**src/rtl/pe_irq_ctrl.sv**
```systemverilog
// Interrupt request controller wrapped around an external 4:2 priority encoder.
// Registers, edge-detects and masks request lines, then holds the encoded request until ack or timeout.
module pe_irq_ctrl #(
    parameter logic [3:0]  EDGE_MASK = 4'b0000,
    parameter int unsigned TIMEOUT   = 15
) (
    input  logic       i_clk,
    input  logic       i_rst_n,
    input  logic [3:0] i_irq_in,
    input  logic [3:0] i_mask,
    output logic       o_a0,
    output logic       o_a1,
    output logic       o_a2,
    output logic       o_a3,
    input  logic       i_y0,
    input  logic       i_y1,
    input  logic       i_v,
    output logic       o_irq_req,
    output logic [1:0] o_irq_vec,
    input  logic       i_irq_ack,
    output logic       o_timeout_err,
    output logic [3:0] o_pending
);

    typedef enum logic [1:0] {StIdle, StReq, StGap} state_t;

    localparam logic [7:0] TimerLast = 8'(TIMEOUT - 1);

    state_t     r_state, w_state_d;
    logic [3:0] r_pending, w_pending_d;
    logic [3:0] r_irq_in_d;
    logic       r_irq_req, w_irq_req_d;
    logic [1:0] r_irq_vec, w_irq_vec_d;
    logic       r_timeout_err, w_timeout_err_d;
    logic [7:0] r_timer, w_timer_d;
    logic [3:0] w_rise;
    logic [3:0] w_ack_clr;
    logic [3:0] w_a;

    assign w_rise = i_irq_in & ~r_irq_in_d;

    // A new rising edge beats an ack-clear on the same bit.
    always_comb begin
        w_ack_clr   = '0;
        w_pending_d = '0;
        if (r_state == StReq && i_irq_ack) begin
            w_ack_clr[r_irq_vec] = 1'b1;
        end
        for (int i = 0; i < 4; i++) begin
            if (EDGE_MASK[i]) begin
                w_pending_d[i] = w_rise[i] | (r_pending[i] & ~w_ack_clr[i]);
            end else begin
                w_pending_d[i] = i_irq_in[i];
            end
        end
    end

    always_comb begin
        w_state_d       = r_state;
        w_irq_req_d     = r_irq_req;
        w_irq_vec_d     = r_irq_vec;
        w_timeout_err_d = 1'b0;
        w_timer_d       = r_timer;
        unique case (r_state)
            StIdle: begin
                if (i_v) begin
                    w_irq_vec_d = {i_y1, i_y0};
                    w_irq_req_d = 1'b1;
                    w_timer_d   = '0;
                    w_state_d   = StReq;
                end
            end
            StReq: begin
                if (i_irq_ack) begin
                    w_irq_req_d = 1'b0;
                    w_state_d   = StGap;
                end else if (r_timer == TimerLast) begin
                    w_irq_req_d     = 1'b0;
                    w_timeout_err_d = 1'b1;
                    w_state_d       = StGap;
                end else begin
                    w_timer_d = r_timer + 8'd1;
                end
            end
            StGap: begin
                w_state_d = StIdle;
            end
            default: begin
                w_state_d = StIdle;
            end
        endcase
    end

    always_ff @(posedge i_clk or negedge i_rst_n) begin
        if (!i_rst_n) begin
            r_state       <= StIdle;
            r_pending     <= '0;
            r_irq_in_d    <= '0;
            r_irq_req     <= 1'b0;
            r_irq_vec     <= '0;
            r_timeout_err <= 1'b0;
            r_timer       <= '0;
        end else begin
            r_state       <= w_state_d;
            r_pending     <= w_pending_d;
            r_irq_in_d    <= i_irq_in;
            r_irq_req     <= w_irq_req_d;
            r_irq_vec     <= w_irq_vec_d;
            r_timeout_err <= w_timeout_err_d;
            r_timer       <= w_timer_d;
        end
    end

    assign w_a           = r_pending & ~i_mask;
    assign o_a0          = w_a[0];
    assign o_a1          = w_a[1];
    assign o_a2          = w_a[2];
    assign o_a3          = w_a[3];
    assign o_irq_req     = r_irq_req;
    assign o_irq_vec     = r_irq_vec;
    assign o_timeout_err = r_timeout_err;
    assign o_pending     = r_pending;

endmodule
```
**config.mk**
```make
export PLATFORM = asap7
export DESIGN_NAME = pe_irq_ctrl
export DESIGN_NICKNAME = d
export VERILOG_FILES = /design/src/rtl/pe_irq_ctrl.sv
export SDC_FILE = /design/constraint.sdc
export NUM_CORES = 1
export LEC_CHECK = 0
export ABC_AREA = 1
export BUFFER_PORTS_ARGS = -buffer_cell BUFx2_ASAP7_75t_R
export CORE_ASPECT_RATIO = 1.2
export CORE_MARGIN = 2
export CORE_UTILIZATION = 45
export CORNER = TC
export CTS_CLUSTER_SIZE = 28
export DETAILED_ROUTE_END_ITERATION = 10
export GPL_TIMING_DRIVEN = 0
export PLACE_DENSITY_LB_ADDON = 0.2
export REMOVE_ABC_BUFFERS = 1
export SLEW_MARGIN = 20
export SYNTH_ARGS = -nofsm -noshare
export SYNTH_HDL_FRONTEND = slang
export SYNTH_SLANG_ARGS = --single-unit
export TNS_END_PERCENT = 10
```
**constraint.sdc**
```tcl
# times in ps, capacitances in fF
create_clock -name i_clk -period 249 [get_ports i_clk]
set_input_delay 49.8 -clock i_clk [delete_from_list [all_inputs] [get_ports i_clk]]
set_output_delay 49.8 -clock i_clk [all_outputs]
set_load 2 [all_outputs]
```
**asap7_excerpts/config.mk**
```make
# From asap7/config.mk (excerpt)
# A value set with ?= is a default, which the design's own settings replace.
export DONT_USE_CELLS          = *x1p*_ASAP7* *xp*_ASAP7*
export DONT_USE_CELLS          += SDF* ICG*
export IO_PLACER_H             ?= M4
export IO_PLACER_V             ?= M5
export MIN_ROUTING_LAYER       ?= M2
export MIN_CLK_ROUTING_LAYER   ?= M4
export MAX_ROUTING_LAYER       ?= M7
```
**asap7_excerpts/tech.lef**
```lef
# From asap7/lef/asap7_tech_1x_201209.lef (excerpt)
LAYER M2
  TYPE ROUTING ;
  DIRECTION HORIZONTAL ;
  WIDTH 0.018 ;
  PITCH 0.045 0.036 ;
END M2
LAYER M3
  TYPE ROUTING ;
  DIRECTION VERTICAL ;
  PITCH 0.036 ;
  WIDTH 0.018 ;
END M3
LAYER M4
  TYPE ROUTING ;
  DIRECTION HORIZONTAL ;
  PITCH 0.048 ;
  WIDTH 0.024 ;
END M4
LAYER M5
  TYPE ROUTING ;
  DIRECTION VERTICAL ;
  PITCH 0.048 ;
  WIDTH 0.024 ;
END M5
LAYER M6
  TYPE ROUTING ;
  DIRECTION HORIZONTAL ;
  PITCH 0.064 ;
  WIDTH 0.032 ;
END M6
LAYER M7
  TYPE ROUTING ;
  DIRECTION VERTICAL ;
  PITCH 0.064 ;
  WIDTH 0.032 ;
  TYPE ROUTING ;
  DIRECTION VERTICAL ;
END M7
# From asap7/lef/asap7sc7p5t_28_R_1x_220121a.lef (excerpt)
SITE asap7sc7p5t
  CLASS CORE ;
  SIZE 0.054 BY 0.270 ;
END asap7sc7p5t
```
**asap7_excerpts/setRC.tcl**
```tcl
# From asap7/setRC.tcl (excerpt)
# Resistance in kohm and capacitance in fF, per um of wire. Final timing uses extracted values instead.
set_layer_rc -layer M2 -resistance 4.62311E-02 -capacitance 1.84542E-01
set_layer_rc -layer M3 -resistance 3.63251E-02 -capacitance 1.53955E-01
set_layer_rc -layer M4 -resistance 2.03083E-02 -capacitance 1.89434E-01
set_layer_rc -layer M5 -resistance 1.93005E-02 -capacitance 1.71593E-01
set_layer_rc -layer M6 -resistance 1.18619E-02 -capacitance 1.76146E-01
set_layer_rc -layer M7 -resistance 1.25311E-02 -capacitance 1.47030E-01
set_wire_rc -signal -resistance 3.23151E-02 -capacitance 1.73323E-01
set_wire_rc -clock -resistance 5.13971E-02 -capacitance 1.44549E-01
```
**asap7_excerpts/cells.lib**
```liberty
/* An excerpt, not the whole library; the values are those that the flow read. It holds, for a
   selection of cell families, the type with the most instances after synthesis (run 1). Some cells
   of the worst setup path after synthesis (run 1) are included. Some of that path's arcs have their
   delay table, in full. All files have the units and conditions of the first. Other cells,
   attributes and tables are omitted. */
/* asap7/lib/NLDM/asap7sc7p5t_INVBUF_RVT_TT_nldm_220122.lib.gz */
library (asap7sc7p5t_INVBUF_RVT_TT_nldm_211120) {
  delay_model : table_lookup;
  capacitive_load_unit (1,ff);
  leakage_power_unit : "1pW";
  time_unit : "1ps";
  voltage_unit : "1V";
  input_threshold_pct_fall : 50;
  input_threshold_pct_rise : 50;
  nom_temperature : 25;
  nom_voltage : 0.7;
  output_threshold_pct_fall : 50;
  output_threshold_pct_rise : 50;
  slew_lower_threshold_pct_fall : 10;
  slew_lower_threshold_pct_rise : 10;
  slew_upper_threshold_pct_fall : 90;
  slew_upper_threshold_pct_rise : 90;
  operating_conditions (PVT_0P7V_25C) {
    process : 1;
    temperature : 25;
    voltage : 0.7;
  }
  cell (INVx1_ASAP7_75t_R) {
    area : 0.04374;
    leakage_power () {
      value : 51.1588;
    }
    pin (Y) {
      direction : output;
      function : "!A";
      max_capacitance : 46.08;
    }
    pin (A) {
      direction : input;
      capacitance : 0.619928;
      rise_capacitance : 0.619928;
      fall_capacitance : 0.619647;
    }
  }
}
/* asap7/lib/NLDM/asap7sc7p5t_OA_RVT_TT_nldm_211120.lib.gz */
library (asap7sc7p5t_OA_RVT_TT_nldm_211120) {
  cell (OAI21x1_ASAP7_75t_R) {
    area : 0.11664;
    leakage_power () {
      value : 140.085;
    }
    pin (Y) {
      direction : output;
      function : "(!A1 * !A2) + (!B)";
      max_capacitance : 46.08;
    }
    pin (A1) {
      direction : input;
      capacitance : 1.1124;
      rise_capacitance : 1.1124;
      fall_capacitance : 1.09705;
    }
    pin (A2) {
      direction : input;
      capacitance : 0.952497;
      rise_capacitance : 0.952497;
      fall_capacitance : 0.952422;
    }
    pin (B) {
      direction : input;
      capacitance : 1.25069;
      rise_capacitance : 1.24855;
      fall_capacitance : 1.25069;
    }
  }
}
/* asap7/lib/NLDM/asap7sc7p5t_SEQ_RVT_TT_nldm_220123.lib */
library (asap7sc7p5t_SEQ_RVT_TT_nldm_220123) {
  lu_table_template (delay_template_7x7) {
    variable_1 : input_net_transition;
    variable_2 : total_output_net_capacitance;
  }
  cell (DFFASRHQNx1_ASAP7_75t_R) {
    area : 0.37908;
    leakage_power () {
      value : 288.555;
    }
    pin (QN) {
      direction : output;
      function : "IQN";
      max_capacitance : 46.08;
      timing () {
        related_pin : "CLK";
        timing_sense : non_unate;
        timing_type : rising_edge;
        cell_rise (delay_template_7x7) {
          index_1 ("5, 10, 20, 40, 80, 160, 320");
          index_2 ("0.72, 1.44, 2.88, 5.76, 11.52, 23.04, 46.08");
          values ( \
            "51.286, 56.4726, 65.0016, 79.1087, 103.387, 149.391, 240.437", \
            "53.0107, 58.1956, 66.7304, 80.8384, 105.117, 151.12, 242.151", \
            "56.3661, 61.5683, 70.0939, 84.197, 108.496, 154.343, 245.679", \
            "61.9452, 67.1315, 75.668, 89.7751, 114.05, 160.054, 251.087", \
            "69.8395, 75.034, 83.5705, 97.6775, 121.97, 167.944, 259.157", \
            "80.5917, 85.7686, 94.3048, 108.414, 132.658, 178.637, 269.669", \
            "94.6007, 99.7828, 108.309, 122.414, 146.703, 192.672, 283.54" \
          );
        }
      }
    }
    pin (CLK) {
      direction : input;
      capacitance : 0.462899;
      rise_capacitance : 0.462899;
      fall_capacitance : 0.461096;
    }
    pin (D) {
      direction : input;
      capacitance : 0.561679;
      rise_capacitance : 0.561679;
      fall_capacitance : 0.558755;
    }
    pin (RESETN) {
      direction : input;
      capacitance : 0.73979;
      rise_capacitance : 0.73979;
      fall_capacitance : 0.737324;
    }
    pin (SETN) {
      direction : input;
      capacitance : 1.07945;
      rise_capacitance : 1.07724;
      fall_capacitance : 1.07945;
    }
    ff (IQN,IQNN) {
      clear : "!SETN";
      clocked_on : "CLK";
      next_state : "!D";
      preset : "!RESETN";
    }
  }
}
/* asap7/lib/NLDM/asap7sc7p5t_SIMPLE_RVT_TT_nldm_211120.lib.gz */
library (asap7sc7p5t_SIMPLE_RVT_TT_nldm_211120) {
  lu_table_template (delay_template_7x7_x1) {
    variable_1 : input_net_transition;
    variable_2 : total_output_net_capacitance;
  }
  cell (AND2x2_ASAP7_75t_R) {
    area : 0.08748;
    leakage_power () {
      value : 149.786;
    }
    pin (Y) {
      direction : output;
      function : "(A * B)";
      max_capacitance : 92.16;
    }
    pin (A) {
      direction : input;
      capacitance : 0.483326;
      rise_capacitance : 0.483326;
      fall_capacitance : 0.470103;
    }
    pin (B) {
      direction : input;
      capacitance : 0.526322;
      rise_capacitance : 0.526025;
      fall_capacitance : 0.526322;
    }
  }
  cell (NAND2x2_ASAP7_75t_R) {
    area : 0.1458;
    pin (Y) {
      direction : output;
      function : "(!A) + (!B)";
      max_capacitance : 92.16;
      timing () {
        related_pin : "A";
        timing_sense : negative_unate;
        timing_type : combinational;
        cell_rise (delay_template_7x7_x1) {
          index_1 ("5, 10, 20, 40, 80, 160, 320");
          index_2 ("1.44, 2.88, 5.76, 11.52, 23.04, 46.08, 92.16");
          values ( \
            "10.308, 13.3441, 19.0595, 30.568, 53.4593, 99.1586, 190.513", \
            "12.0015, 14.9962, 20.89, 32.3737, 55.2773, 100.898, 192.259", \
            "15.6461, 18.69, 24.5359, 36.0475, 58.9927, 104.532, 195.885", \
            "21.1904, 25.2834, 32.0861, 43.7188, 66.3631, 112.205, 203.298", \
            "28.903, 34.6813, 43.8463, 58.3173, 81.7271, 126.992, 217.873", \
            "40.2223, 47.9293, 60.3941, 80.5302, 110.895, 157.637, 248.58", \
            "56.9282, 67.1518, 84.3181, 111.403, 153.341, 214.891, 310.729" \
          );
        }
      }
    }
    pin (A) {
      direction : input;
      capacitance : 1.92205;
      rise_capacitance : 1.92205;
      fall_capacitance : 1.84754;
    }
    pin (B) {
      direction : input;
      capacitance : 2.03952;
      rise_capacitance : 2.03814;
      fall_capacitance : 2.03952;
    }
  }
  cell (NOR2x1_ASAP7_75t_R) {
    area : 0.08748;
    leakage_power () {
      value : 82.0628;
    }
    pin (Y) {
      direction : output;
      function : "(!A * !B)";
      max_capacitance : 46.08;
    }
    pin (A) {
      direction : input;
      capacitance : 1.00136;
      rise_capacitance : 0.963743;
      fall_capacitance : 1.00136;
    }
    pin (B) {
      direction : input;
      capacitance : 1.01718;
      rise_capacitance : 1.01718;
      fall_capacitance : 1.01471;
    }
  }
}
```
=== Use of the excerpt's cells after synthesis (run 1) ===
{| class="wikitable"
|+ Cells by type
! cell !! number !! area (um^2)
|-
| DFFASRHQNx1 || 18 || 6.823
|-
| INVx1 || 14 || 0.612
|-
| NOR2x1 || 12 || 1.050
|-
| AND2x2 || 8 || 0.700
|-
| OAI21x1 || 7 || 0.816
|-
| NAND2x2 || 5 || 0.729
|-
| other types (16) || 30 || 3.499
|-
| all cells || 94 || 14.230
|}

=== Slew, load and delay along the worst setup path after synthesis (run 1) ===
No wires, ideal clock.

* Path kind: flip-flop to flip-flop
* Clock arrival at the launching flip-flop: 0.0 ps

{| class="wikitable"
|+ Arcs
! cell !! pins !! edges !! slew at the input (ps) !! output load (fF) !! arc delay (ps) !! output arrival (ps)
|-
| DFFASRHQNx1 || CLK -> QN || rise -> rise || 0.0 || 5.04 || 73.9 || 73.9
|-
| NOR2x2 || A -> Y || rise -> fall || 57.3 || 3.29 || 26.1 || 100.0
|-
| NAND2x2 || A -> Y || fall -> rise || 27.0 || 1.11 || 16.8 || 116.8
|-
| OAI21x1 || A1 -> Y || rise -> fall || 16.3 || 8.55 || 32.8 || 149.6
|-
| NAND2x2 || B -> Y || fall -> rise || 58.3 || 4.30 || 30.7 || 180.3
|-
| BUFx12f || A -> Y || rise -> rise || 34.5 || 12.67 || 26.8 || 207.1
|-
| NAND2x2 || B -> Y || rise -> fall || 15.6 || 1.25 || 9.1 || 216.2
|-
| OAI21x1 || B -> Y || fall -> rise || 9.9 || 0.56 || 7.2 || 223.4
|}

* Arrival time: 223.4 ps
* Data required time: 221.1 ps
* Setup slack: -2.3 ps

==> results.yml, run 1 <==
status:
  result_of_the_run: "complete, no violations"
clocking:
  h-tree-depth: 1
  cts_max_path_buffers: 2
  clk_transition_reported_paths_ps: 32
  tritoncts_clock_tree: "built"
  cts_root_buffer: "BUFx2"
  numCtsBuffers: 3
  clk_latency_ps: 45
  clkSinkCount: 18
power:
  switching_power_mw: 0.122
  static-leakage-power_nw: 12.9
  share_comb_of_total_power: 0.478
  switching_share: 0.407
  power.sequential.fraction: 0.349
  p_total_mw: 0.300
  power.clock.fraction: 0.173
  p_int_mw: 0.178
  power.ir.vdd_worst_mv: 9.52
  power_per_cell_area_nw_per_um2: 15700
route:
  post_drt_wl_per_cell_um: 1.35
  antenna_left: 0
  viasPerCell: 4.92
  dr.first_iter.drc_count: 10
  first_pass_iters: 3
  totalWireLength_um: 260
  routedLengthm2_um: 110
  detail_route.drc_violations: 0
  vias: 945
  wl_m4_um: 19
  dr_wl_m3_um: 121
critical_path:
  cpMostUsedCell: "NAND2x1"
  cp.required_ps: 277
  crit_path_end: "r_timer[6]$_DFFE_PN0P_"
  count_of_buffer_and_inverter_cells_on_the_critical_path: 0
  worst_ep_arrival_time_ps: 265
  regToRegSetupSlack_ps: 13
  setup.worst_path.end_class: "flip-flop"
  setup.worst_path.start_class: "flip-flop"
  r2r_end: "r_timer[6]$_DFFE_PN0P_"
  path_cells: "NOR2x2, NAND2x1, NOR2x1, NAND2x1, OAI21x1, AOI21x1"
  cpPeakStageDelay_ps: 85
  worst_setup_path_startpoint: "r_timer[2]$_DFFE_PN0P_"
  critPathMaxFanout: 5
  r2r_start: "r_timer[2]$_DFFE_PN0P_"
  worst-r2r-cell-count: 6
  critical_path.slowest_cell: "DFFASRHQNx1"
  type_of_the_worst_setup_path: "reg -> reg"
  cp_top_family: "simple AND/OR/NAND/NOR gates"
  critical_path_cell_count: 6
floorplan:
  boundaryPins: 26
  area_of_the_core_um2: 30.2
  floorplan.initialDensity: 0.472
  fp.dieArea_um2: 92.8
  floorplan.die.height_um: 10.2
  core.rowCount: 22
  horizontal_die_dimension_um: 9.13
synthesis:
  yosysWarningCount: 1
  synth_top_area_cell: "DFFASRHQNx1"
  netlist_top_cells_count: "DFFASRHQNx1 (18), INVx1 (14), NOR2x1 (12)"
  syn_avg_cell_area_um2: 0.151
  netlist.area_leader.share: 0.480
  ys_top_cells_by_area: "DFFASRHQNx1 (48%), NOR2x1 (7.4%), OAI21x1 (5.7%)"
  synth_async_sr_flop_share: 1.00
  yosys_register_bits: 18
  synth_seq_area_share: 0.480
  syn_inst: 94
  netlist_area_um2: 14.2
  yosys.cell_count.top_type: "DFFASRHQNx1"
  synthFlopType: "DFFASRHQNx1"
  synth.lib_cells_used.distinct: 22
sta:
  slew_violations: 0
  final.min_clock_period_ps: 236
  rsz0062_at_grt: "false"
  clock_skew_ps: 4.36
  timing.final.hold_violations: 0
  worst_hold_slack_after_final_layout_ps: 8.34
  period_share: 0.950
  setup_tns_ps: 0
  worst_slack_ps: 12.5
  report.final.setup_viol: 0
  slew_headroom: 0.740
  worst-slew-pin-transition_ps: 83.1
  max_clock_freq_mhz: 4230
grt:
  groute.layer.m3.usage: 0.0691
  globalRouteOverflowTotal: 0
  m2_usage: 0.0777
  grtUsageTotal: 0.0362
  grt-busiest-layer: "M2"
  use_m4: 0.0149
  via_count_of_the_first_global_routing_pass: 914
  grt_first_pass_wirelength_um: 434
  maximum_number_of_pins_on_one_net_before_global_route_repair: 19
layout:
  n_antenna_cell: 0
  multi_input_comb_area_um2: 6.49
  final_design_area_no_fill_um2: 19.1
  final_net_count: 163
  post_route_cells_drive_above_1_share: 0.399
  layout-area-overhead-vs-synth_pct: 34.3
  sequential_area_um2: 6.82
  fillerInstances: 157
placed_design:
  placement.io_buffers: 25
  post-dp-hpwl_um: 207
  placed_area_um2: 17.8
  routabilityCongestion: 0.471
  detailedPlace.worstSlack_ps: -33.1
run:
  maximum_capacitance_violations: 0
worst_hold_path:
  hold_class: "in -> async"
[metal layers]
metal | part of all wire | up-vias
M1 | - | 383
M4 | 0.073 | 9
M3 | 0.47 | 39
M2 | 0.42 | 514
M6 | 0 | 0
M7 | 0 | -
M5 | 0.031 | 0
[worst min-delay path by stage]
stage / cells after the start / slack (ps) / to / start
2_1_floorplan: 0 / 29 / o_irq_req$_DFFE_PN0P_ / i_rst_n
3_3_place_gp: 1 / 55 / o_pending[1]$_DFF_PN0_ / i_irq_in[1]
3_5_place_dp: 1 / 55 / o_pending[0]$_DFF_PN0_ / i_irq_in[0]
4_1_cts: 1 / 7 / o_irq_vec[0]$_DFFE_PN0P_ / i_rst_n
5_1_grt: 1 / 7 / o_irq_vec[0]$_DFFE_PN0P_ / i_rst_n
6_report: 1 / 8 / o_irq_vec[0]$_DFFE_PN0P_ / i_rst_n
[registers in the layout, indices dropped and copies added, names as in the netlist]
signal and flops:
r_timer 8, o_irq_req 1, o_irq_vec 2, r_state 2, o_pending 4, o_timeout_err 1
[area by class of cell]
cell class / count / area share
timing repair buffer: 34 / 0.140
inverter: 15 / 0.0351
tie: 18 / 0.0412
multi-input combinational: 59 / 0.339
tap: 44 / 0.0671
sequential: 18 / 0.357
clock buffer: 4 / 0.0206
[through the flow]
stage / util / std cells
after floorplan: - / 110
after global placement: 0.591 / 179
after detailed placement: 0.591 / 179
after CTS: 0.631 / 191
after global routing: 0.634 / 192
final: 0.634 / 192
[cell families (layout without fill, tap and decap cells)]
kind of cell           Yosys count  after routing  share of synthesized area
XOR/XNOR                         2              2                     0.0225
AND/OR/NAND/NOR                 38             38                      0.280
buffers and inverters           16             53                     0.0656
AO/OA/AOI/OAI                   19             19                      0.150
other                            1             18                    0.00307
flip-flops                      18             18                      0.480
[power by group through the flow]
stage / logic, mW / clock network (mW) / registers (mW)
after floorplan: 0.0979 / 0 / 0.105
after global placement: 0.121 / 0 / 0.106
after detailed placement: 0.121 / 0 / 0.106
after CTS: 0.142 / 0.0537 / 0.105
after global routing: 0.151 / 0.0556 / 0.106
final: 0.143 / 0.0519 / 0.105
[cells in the final DEF, fill, tap and decap left out, drive strengths merged]
cell / instances
OA21: 2
BUF: 38
INV: 15
NAND2: 10
OAI21: 7
TIEHI: 18
NOR2: 13
XOR2: 1
AOI21: 4
AND5: 1
OAI22: 2
XNOR2: 1
AO21: 4
DFFASRHQN: 18
AND2: 9
NAND3: 2
NOR3: 1
AND3: 2
[repair_timing]
item / in CTS / in global routing
resized for setup: 1 / 0
setup buffers: 4 / 1
setup endpoints to repair: 9 / 1
hold buffers: 4 / 0
pin swaps: 2 / 0
endpoints found under the hold margin: 4 / 0
No activity file was read; power rests on OpenSTA's default activity.
==> run 2, diff against run 1 <==
--- a/config.mk
+++ b/config.mk
@@ -15,7 +15,6 @@
 export DETAILED_ROUTE_END_ITERATION = 10
 export GPL_TIMING_DRIVEN = 0
 export PLACE_DENSITY_LB_ADDON = 0.2
-export REMOVE_ABC_BUFFERS = 1
 export SLEW_MARGIN = 20
 export SYNTH_ARGS = -nofsm -noshare
 export SYNTH_HDL_FRONTEND = slang
==> run 2 against run 1 <==
Compared with the run above: via count decreased by 1.8%; register-to-register slack better by 3 ps; final cell count rose by 0.52%; sequential share of layout area fell by 0.27 points; critical path depth grew 1; total power fell by 0.42%; global-route usage increased by 0.081 points; sequential power about the same; critical path type unchanged; largest cell class unchanged; highest routed layer unchanged.
==> results.yml, run 2 (synthesis gave the netlist of run 1 again) <==
layout:
  final_design_area_no_fill_um2: 19.3
  fillerInstances: 164
  layout_commonest_cell: "BUFx2"
  max_flop_register: "r_timer"
  final_net_count: 164
  layout-area-overhead-vs-synth_pct: 35.3
  mostFrequentLayoutCells: "BUFx2 (32), DFFASRHQNx1 (18), TIEHIx1 (18), INVx1 (14), NOR2x1 (11)"
  n_antenna_cell: 0
  largest_register_ffs: 8
  post_route_cells_drive_above_1_share: 0.403
sta:
  period_share: 0.939
  timing.final.hold_violations: 0
  max_clock_freq_mhz: 4280
  clock_skew_ps: 4.72
  slew_headroom: 0.741
  slew_violations: 0
  worst_slack_ps: 15.1
  worst_hold_slack_after_final_layout_ps: 4.65
  report.final.setup_viol: 0
  rsz0062_at_grt: "false"
  worst-slew-pin-transition_ps: 82.8
  final.min_clock_period_ps: 234
floorplan:
  floorplan.die.height_um: 10.2
  horizontal_die_dimension_um: 9.13
  floorplan.initialDensity: 0.472
  area_of_the_core_um2: 30.2
  core.rowCount: 22
  boundaryPins: 26
  fp.dieArea_um2: 92.8
clocking:
  clkSinkCount: 18
  cts_root_buffer: "BUFx2"
  tritoncts_clock_tree: "built"
  clk_transition_reported_paths_ps: 33
  cts_max_path_buffers: 2
  h-tree-depth: 1
  numCtsBuffers: 3
  clk_latency_ps: 46
critical_path:
  critPathMaxFanout: 5
  count_of_buffer_and_inverter_cells_on_the_critical_path: 1
  type_of_the_worst_setup_path: "reg -> reg"
  setup.worst_path.start_class: "flip-flop"
  cpPeakStageDelay_ps: 84
  critical_path.slowest_cell: "DFFASRHQNx1"
  setup.worst_path.end_class: "flip-flop"
  path_cells: "NOR2x2, NAND2x1, NOR2x1, NAND2x1, INVx1, AOI21x1, NOR2x1"
  worst_ep_arrival_time_ps: 262
  cp.required_ps: 277
  cp_top_family: "simple AND/OR/NAND/NOR gates"
status:
  result_of_the_run: "complete, no violations"
grt:
  grt_first_pass_wirelength_um: 445
  maximum_number_of_pins_on_one_net_before_global_route_repair: 19
  globalRouteOverflowTotal: 0
  via_count_of_the_first_global_routing_pass: 918
  grtUsageTotal: 0.0370
placed_design:
  routabilityCongestion: 0.467
  detailedPlace.worstSlack_ps: -21.8
  placed_area_um2: 18.1
  post-dp-hpwl_um: 210
  placement.io_buffers: 25
route:
  post_drt_wl_per_cell_um: 1.37
  detail_route.drc_violations: 0
  dr.first_iter.drc_count: 54
  vias: 928
  dr_wl_m3_um: 124
  wl_m4_um: 19
  antenna_left: 0
  routedLengthm2_um: 108
  first_pass_iters: 2
  viasPerCell: 4.81
  totalWireLength_um: 265
power:
  power_per_cell_area_nw_per_um2: 15500
  power.sequential.fraction: 0.348
  share_comb_of_total_power: 0.476
  switching_share: 0.411
  static-leakage-power_nw: 13.4
  power.ir.vdd_worst_mv: 6.82
  p_int_mw: 0.176
  power.clock.fraction: 0.177
  switching_power_mw: 0.123
run:
  maximum_capacitance_violations: 0
worst_hold_path:
  hold_class: "in -> async"
run 2: path summary, 6_finish.rpt:
check	start	endpoint	slack (ps)	cells past startpoint
worst max-delay path	r_timer[1]$_DFFE_PN0P_	r_timer[7]$_DFFE_PN0P_	15	7
worst min-delay path	i_rst_n	r_timer[3]$_DFFE_PN0P_	5	1
worst max register to register	r_timer[1]$_DFFE_PN0P_	r_timer[7]$_DFFE_PN0P_	15	7
worst min register to register	r_timer[6]$_DFFE_PN0P_	r_timer[6]$_DFFE_PN0P_	62	1
min in group i_clk	i_irq_in[1]	o_pending[1]$_DFF_PN0_	16	2
max in group asynchronous	i_rst_n	r_timer[4]$_DFFE_PN0P_	217	1
run 2: per-layer routing:
layer | up-vias | share of wire | track usage
M1 | 385 | - | -
M2 | 491 | 0.41 | 0.0760
M3 | 40 | 0.47 | 0.0731
M4 | 12 | 0.072 | 0.0140
M5 | 0 | 0.045 | 0.0171
M6 | 0 | 0 | 0
M7 | - | 0 | 0
run 2: cell type report:
| cell class | count | area, um2 | area share |
|---|---|---|---|
| multi-input cells | 59 | 6.49 | 0.337 |
| well taps | 44 | 1.28 | 0.0666 |
| plain buffers | 1 | 0.262 | 0.0136 |
| inverters | 15 | 0.671 | 0.0348 |
| tie cells | 18 | 0.787 | 0.0409 |
| clock buffers | 4 | 0.394 | 0.0204 |
| repair buffers | 34 | 2.55 | 0.132 |
| flip-flops and latches | 18 | 6.82 | 0.354 |
run 2: timing repair:
item	4_1_cts	5_1_grt
hold buffers	4	0
setup buffers	4	1
pin swaps	1	0
endpoints found under the setup margin	9	3
gates resized for setup	1	0
endpoints found under the hold margin	4	0
run 2: per-stage QoR:
stage                     setup TNS [ps]   util  power (mW)  std cells
after floorplan                    -5.62      -       0.216        111
after global placement             -87.1  0.600       0.240        180
after detailed placement            -112  0.600       0.242        180
after CTS                              0  0.636       0.300        192
after global routing                   0  0.639       0.311        193
final                                  0  0.639       0.299        193
run 2: power by group through the flow:
| stage | clock [mW] | sequential, mW | combinational, mW |
|---|---|---|---|
| floorplan | 0 | 0.105 | 0.111 |
| global placement | 0 | 0.106 | 0.134 |
| detailed placement | 0 | 0.106 | 0.135 |
| finish | 0.0528 | 0.104 | 0.142 |
| CTS | 0.0540 | 0.105 | 0.141 |
| global route | 0.0565 | 0.105 | 0.149 |
==> run 3, diff against run 2 <==
--- a/config.mk
+++ b/config.mk
@@ -8,13 +8,14 @@
 export ABC_AREA = 1
 export BUFFER_PORTS_ARGS = -buffer_cell BUFx2_ASAP7_75t_R
 export CORE_ASPECT_RATIO = 1.2
-export CORE_MARGIN = 2
+export CORE_MARGIN = 1
 export CORE_UTILIZATION = 45
 export CORNER = TC
 export CTS_CLUSTER_SIZE = 28
 export DETAILED_ROUTE_END_ITERATION = 10
 export GPL_TIMING_DRIVEN = 0
 export PLACE_DENSITY_LB_ADDON = 0.2
+export REMOVE_ABC_BUFFERS = 1
 export SLEW_MARGIN = 20
 export SYNTH_ARGS = -nofsm -noshare
 export SYNTH_HDL_FRONTEND = slang
==> run 3 against run 2 <==
Compared with the run above: clock skew decreased by 1.0 ps; critical path depth unchanged; maximum frequency is 0.91% lower; routed wire length shrank 11%; sequential cell count did not move; highest routed layer unchanged; critical endpoint unchanged; combinational power hardly changed; via count up 7.7%; cell area is 0.91% higher; first-iteration DRC count is 20% higher; largest power group unchanged.
==> results.yml, run 3 (synthesis gave the netlist of run 1 again) <==
sta:
  slew_headroom: 0.745
  timing.final.hold_violations: 0
  report.final.setup_viol: 0
  period_share: 0.948
  worst-slew-pin-transition_ps: 81.6
  rsz0062_at_grt: "false"
  worst_hold_slack_after_final_layout_ps: 7.37
  final.min_clock_period_ps: 236
  clock_skew_ps: 3.71
  worst_slack_ps: 13.0
  slew_violations: 0
  max_clock_freq_mhz: 4240
clocking:
  tritoncts_clock_tree: "built"
  h-tree-depth: 1
  cts_root_buffer: "BUFx2"
  cts_max_path_buffers: 2
  numCtsBuffers: 3
  clkSinkCount: 18
  clk_latency_ps: 45
  clk_transition_reported_paths_ps: 31
critical_path:
  critPathMaxFanout: 5
  worst_ep_arrival_time_ps: 265
  r2r_start: "r_timer[1]$_DFFE_PN0P_"
  worst-r2r-cell-count: 7
  regToRegSetupSlack_ps: 13
  cp.required_ps: 278
  setup.worst_path.start_class: "flip-flop"
  r2r_end: "r_timer[7]$_DFFE_PN0P_"
  setup.worst_path.end_class: "flip-flop"
  type_of_the_worst_setup_path: "reg -> reg"
power:
  share_comb_of_total_power: 0.481
  p_total_mw: 0.298
  switching_share: 0.408
  power_per_cell_area_nw_per_um2: 15300
  switching_power_mw: 0.121
  power.clock.fraction: 0.176
  power.ir.vdd_worst_mv: 8.70
  p_int_mw: 0.176
  power.sequential.fraction: 0.344
  static-leakage-power_nw: 13.7
placed_design:
  routabilityCongestion: 0.458
  place.detailed.instances: 179
  post-dp-hpwl_um: 174
  placement.io_buffers: 25
  detailedPlace.worstSlack_ps: -34.9
grt:
  via_count_of_the_first_global_routing_pass: 985
  grt_first_pass_wirelength_um: 409
  maximum_number_of_pins_on_one_net_before_global_route_repair: 19
  grtUsageTotal: 0.0541
  globalRouteOverflowTotal: 0
floorplan:
  floorplan.initialDensity: 0.472
  floorplan.die.height_um: 8.16
  horizontal_die_dimension_um: 7.13
  core.rowCount: 22
  area_of_the_core_um2: 30.2
  boundaryPins: 26
  fp.dieArea_um2: 58.2
layout:
  post_route_cells_drive_above_1_share: 0.412
  mostFrequentLayoutCells: "BUFx2 (32), DFFASRHQNx1 (18), TIEHIx1 (18), INVx1 (14), NOR2x1 (12)"
  n_antenna_cell: 0
  final_net_count: 168
  largest_register_ffs: 8
  max_flop_register: "r_timer"
  layout_commonest_cell: "BUFx2"
  final-instance-count-excl-fill: 197
  layout-area-overhead-vs-synth_pct: 36.6
route:
  vias: 999
  post_drt_wl_per_cell_um: 1.20
  viasPerCell: 5.07
  first_pass_iters: 2
  totalWireLength_um: 236
  dr.first_iter.drc_count: 65
  antenna_left: 0
  detail_route.drc_violations: 0
run:
  maximum_capacitance_violations: 0
status:
  result_of_the_run: "complete, no violations"
worst_hold_path:
  hold_class: "in -> async"
==> run 3: changes by cell type in the layout (fill, tap and decap cells not counted) <==
| cell | before | now |
|---|---|---|
| BUFx6f | 0 | 1 |
| BUFx3 | 5 | 9 |
| NOR2x2 | 2 | 1 |
| NOR2x1 | 11 | 12 |
| BUFx12f | 1 | 0 |
==> run 3: area by class of cell <==
cell class	instances	area, um2
Inverter	15	0.671
Sequential cell	18	6.82
Tie cell	18	0.787
Timing Repair Buffer	39	3.05
Multi-Input combinational cell	59	6.43
Fill cell	174	10.7
Tap cell	44	1.28
Clock buffer	4	0.394
==> run 3: stage by stage <==
stage | setup TNS (ps) | instance area (um2) | util
final | 0 | 19.4 | 0.645
after global routing | 0 | 19.4 | 0.645
after CTS | 0 | 19.4 | 0.645
after detailed placement | -223 | 17.8 | 0.591
after global placement | -199 | 17.8 | 0.591
after floorplan | -46.5 | 14.7 | -
==> run 3: critical path, cell delays in order (launching register included) <==
cell	delay [ps]
DFFASRHQNx1	76
NOR2x1	36
NAND2x1	22
NOR2x1	28
NAND2x1	18
INVx1	15
AOI21x1	13
NOR2x1	10
==> run 3: repair_timing <==
item / 4_1_cts / 5_1_grt
endpoints found under the setup margin: 9 / 0
gates resized for setup: 0 / 0
hold buffers: 4 / 0
endpoints found under the hold margin: 4 / 0
setup buffers: 10 / 0
==> run 3: layer usage <==
layer	wire length (um)	vias to the layer above	global-route usage
M1	-	393	-
M2	83	541	0.116
M3	118	59	0.111
M4	28	6	0.0152
M5	6	0	0.0208
M6	0	0	0
M7	0	-	0
==> run 3: power groups by stage <==
stage | clock network [mW] | logic (mW) | registers, mW
final | 0.0523 | 0.143 | 0.102
after global routing | 0.0558 | 0.149 | 0.104
after CTS | 0.0535 | 0.142 | 0.103
after detailed placement | 0 | 0.121 | 0.107
after global placement | 0 | 0.120 | 0.106
after floorplan | 0 | 0.0979 | 0.105
==> run 3: worst max path at each step <==
stage / from / endpoint
final: r_timer[1]$_DFFE_PN0P_ / r_timer[7]$_DFFE_PN0P_
after global routing: r_timer[1]$_DFFE_PN0P_ / r_timer[7]$_DFFE_PN0P_
after CTS: r_timer[1]$_DFFE_PN0P_ / r_timer[7]$_DFFE_PN0P_
after detailed placement: r_timer[2]$_DFFE_PN0P_ / r_timer[6]$_DFFE_PN0P_
after global placement: r_timer[2]$_DFFE_PN0P_ / r_timer[6]$_DFFE_PN0P_
after floorplan: r_timer[2]$_DFFE_PN0P_ / r_timer[6]$_DFFE_PN0P_
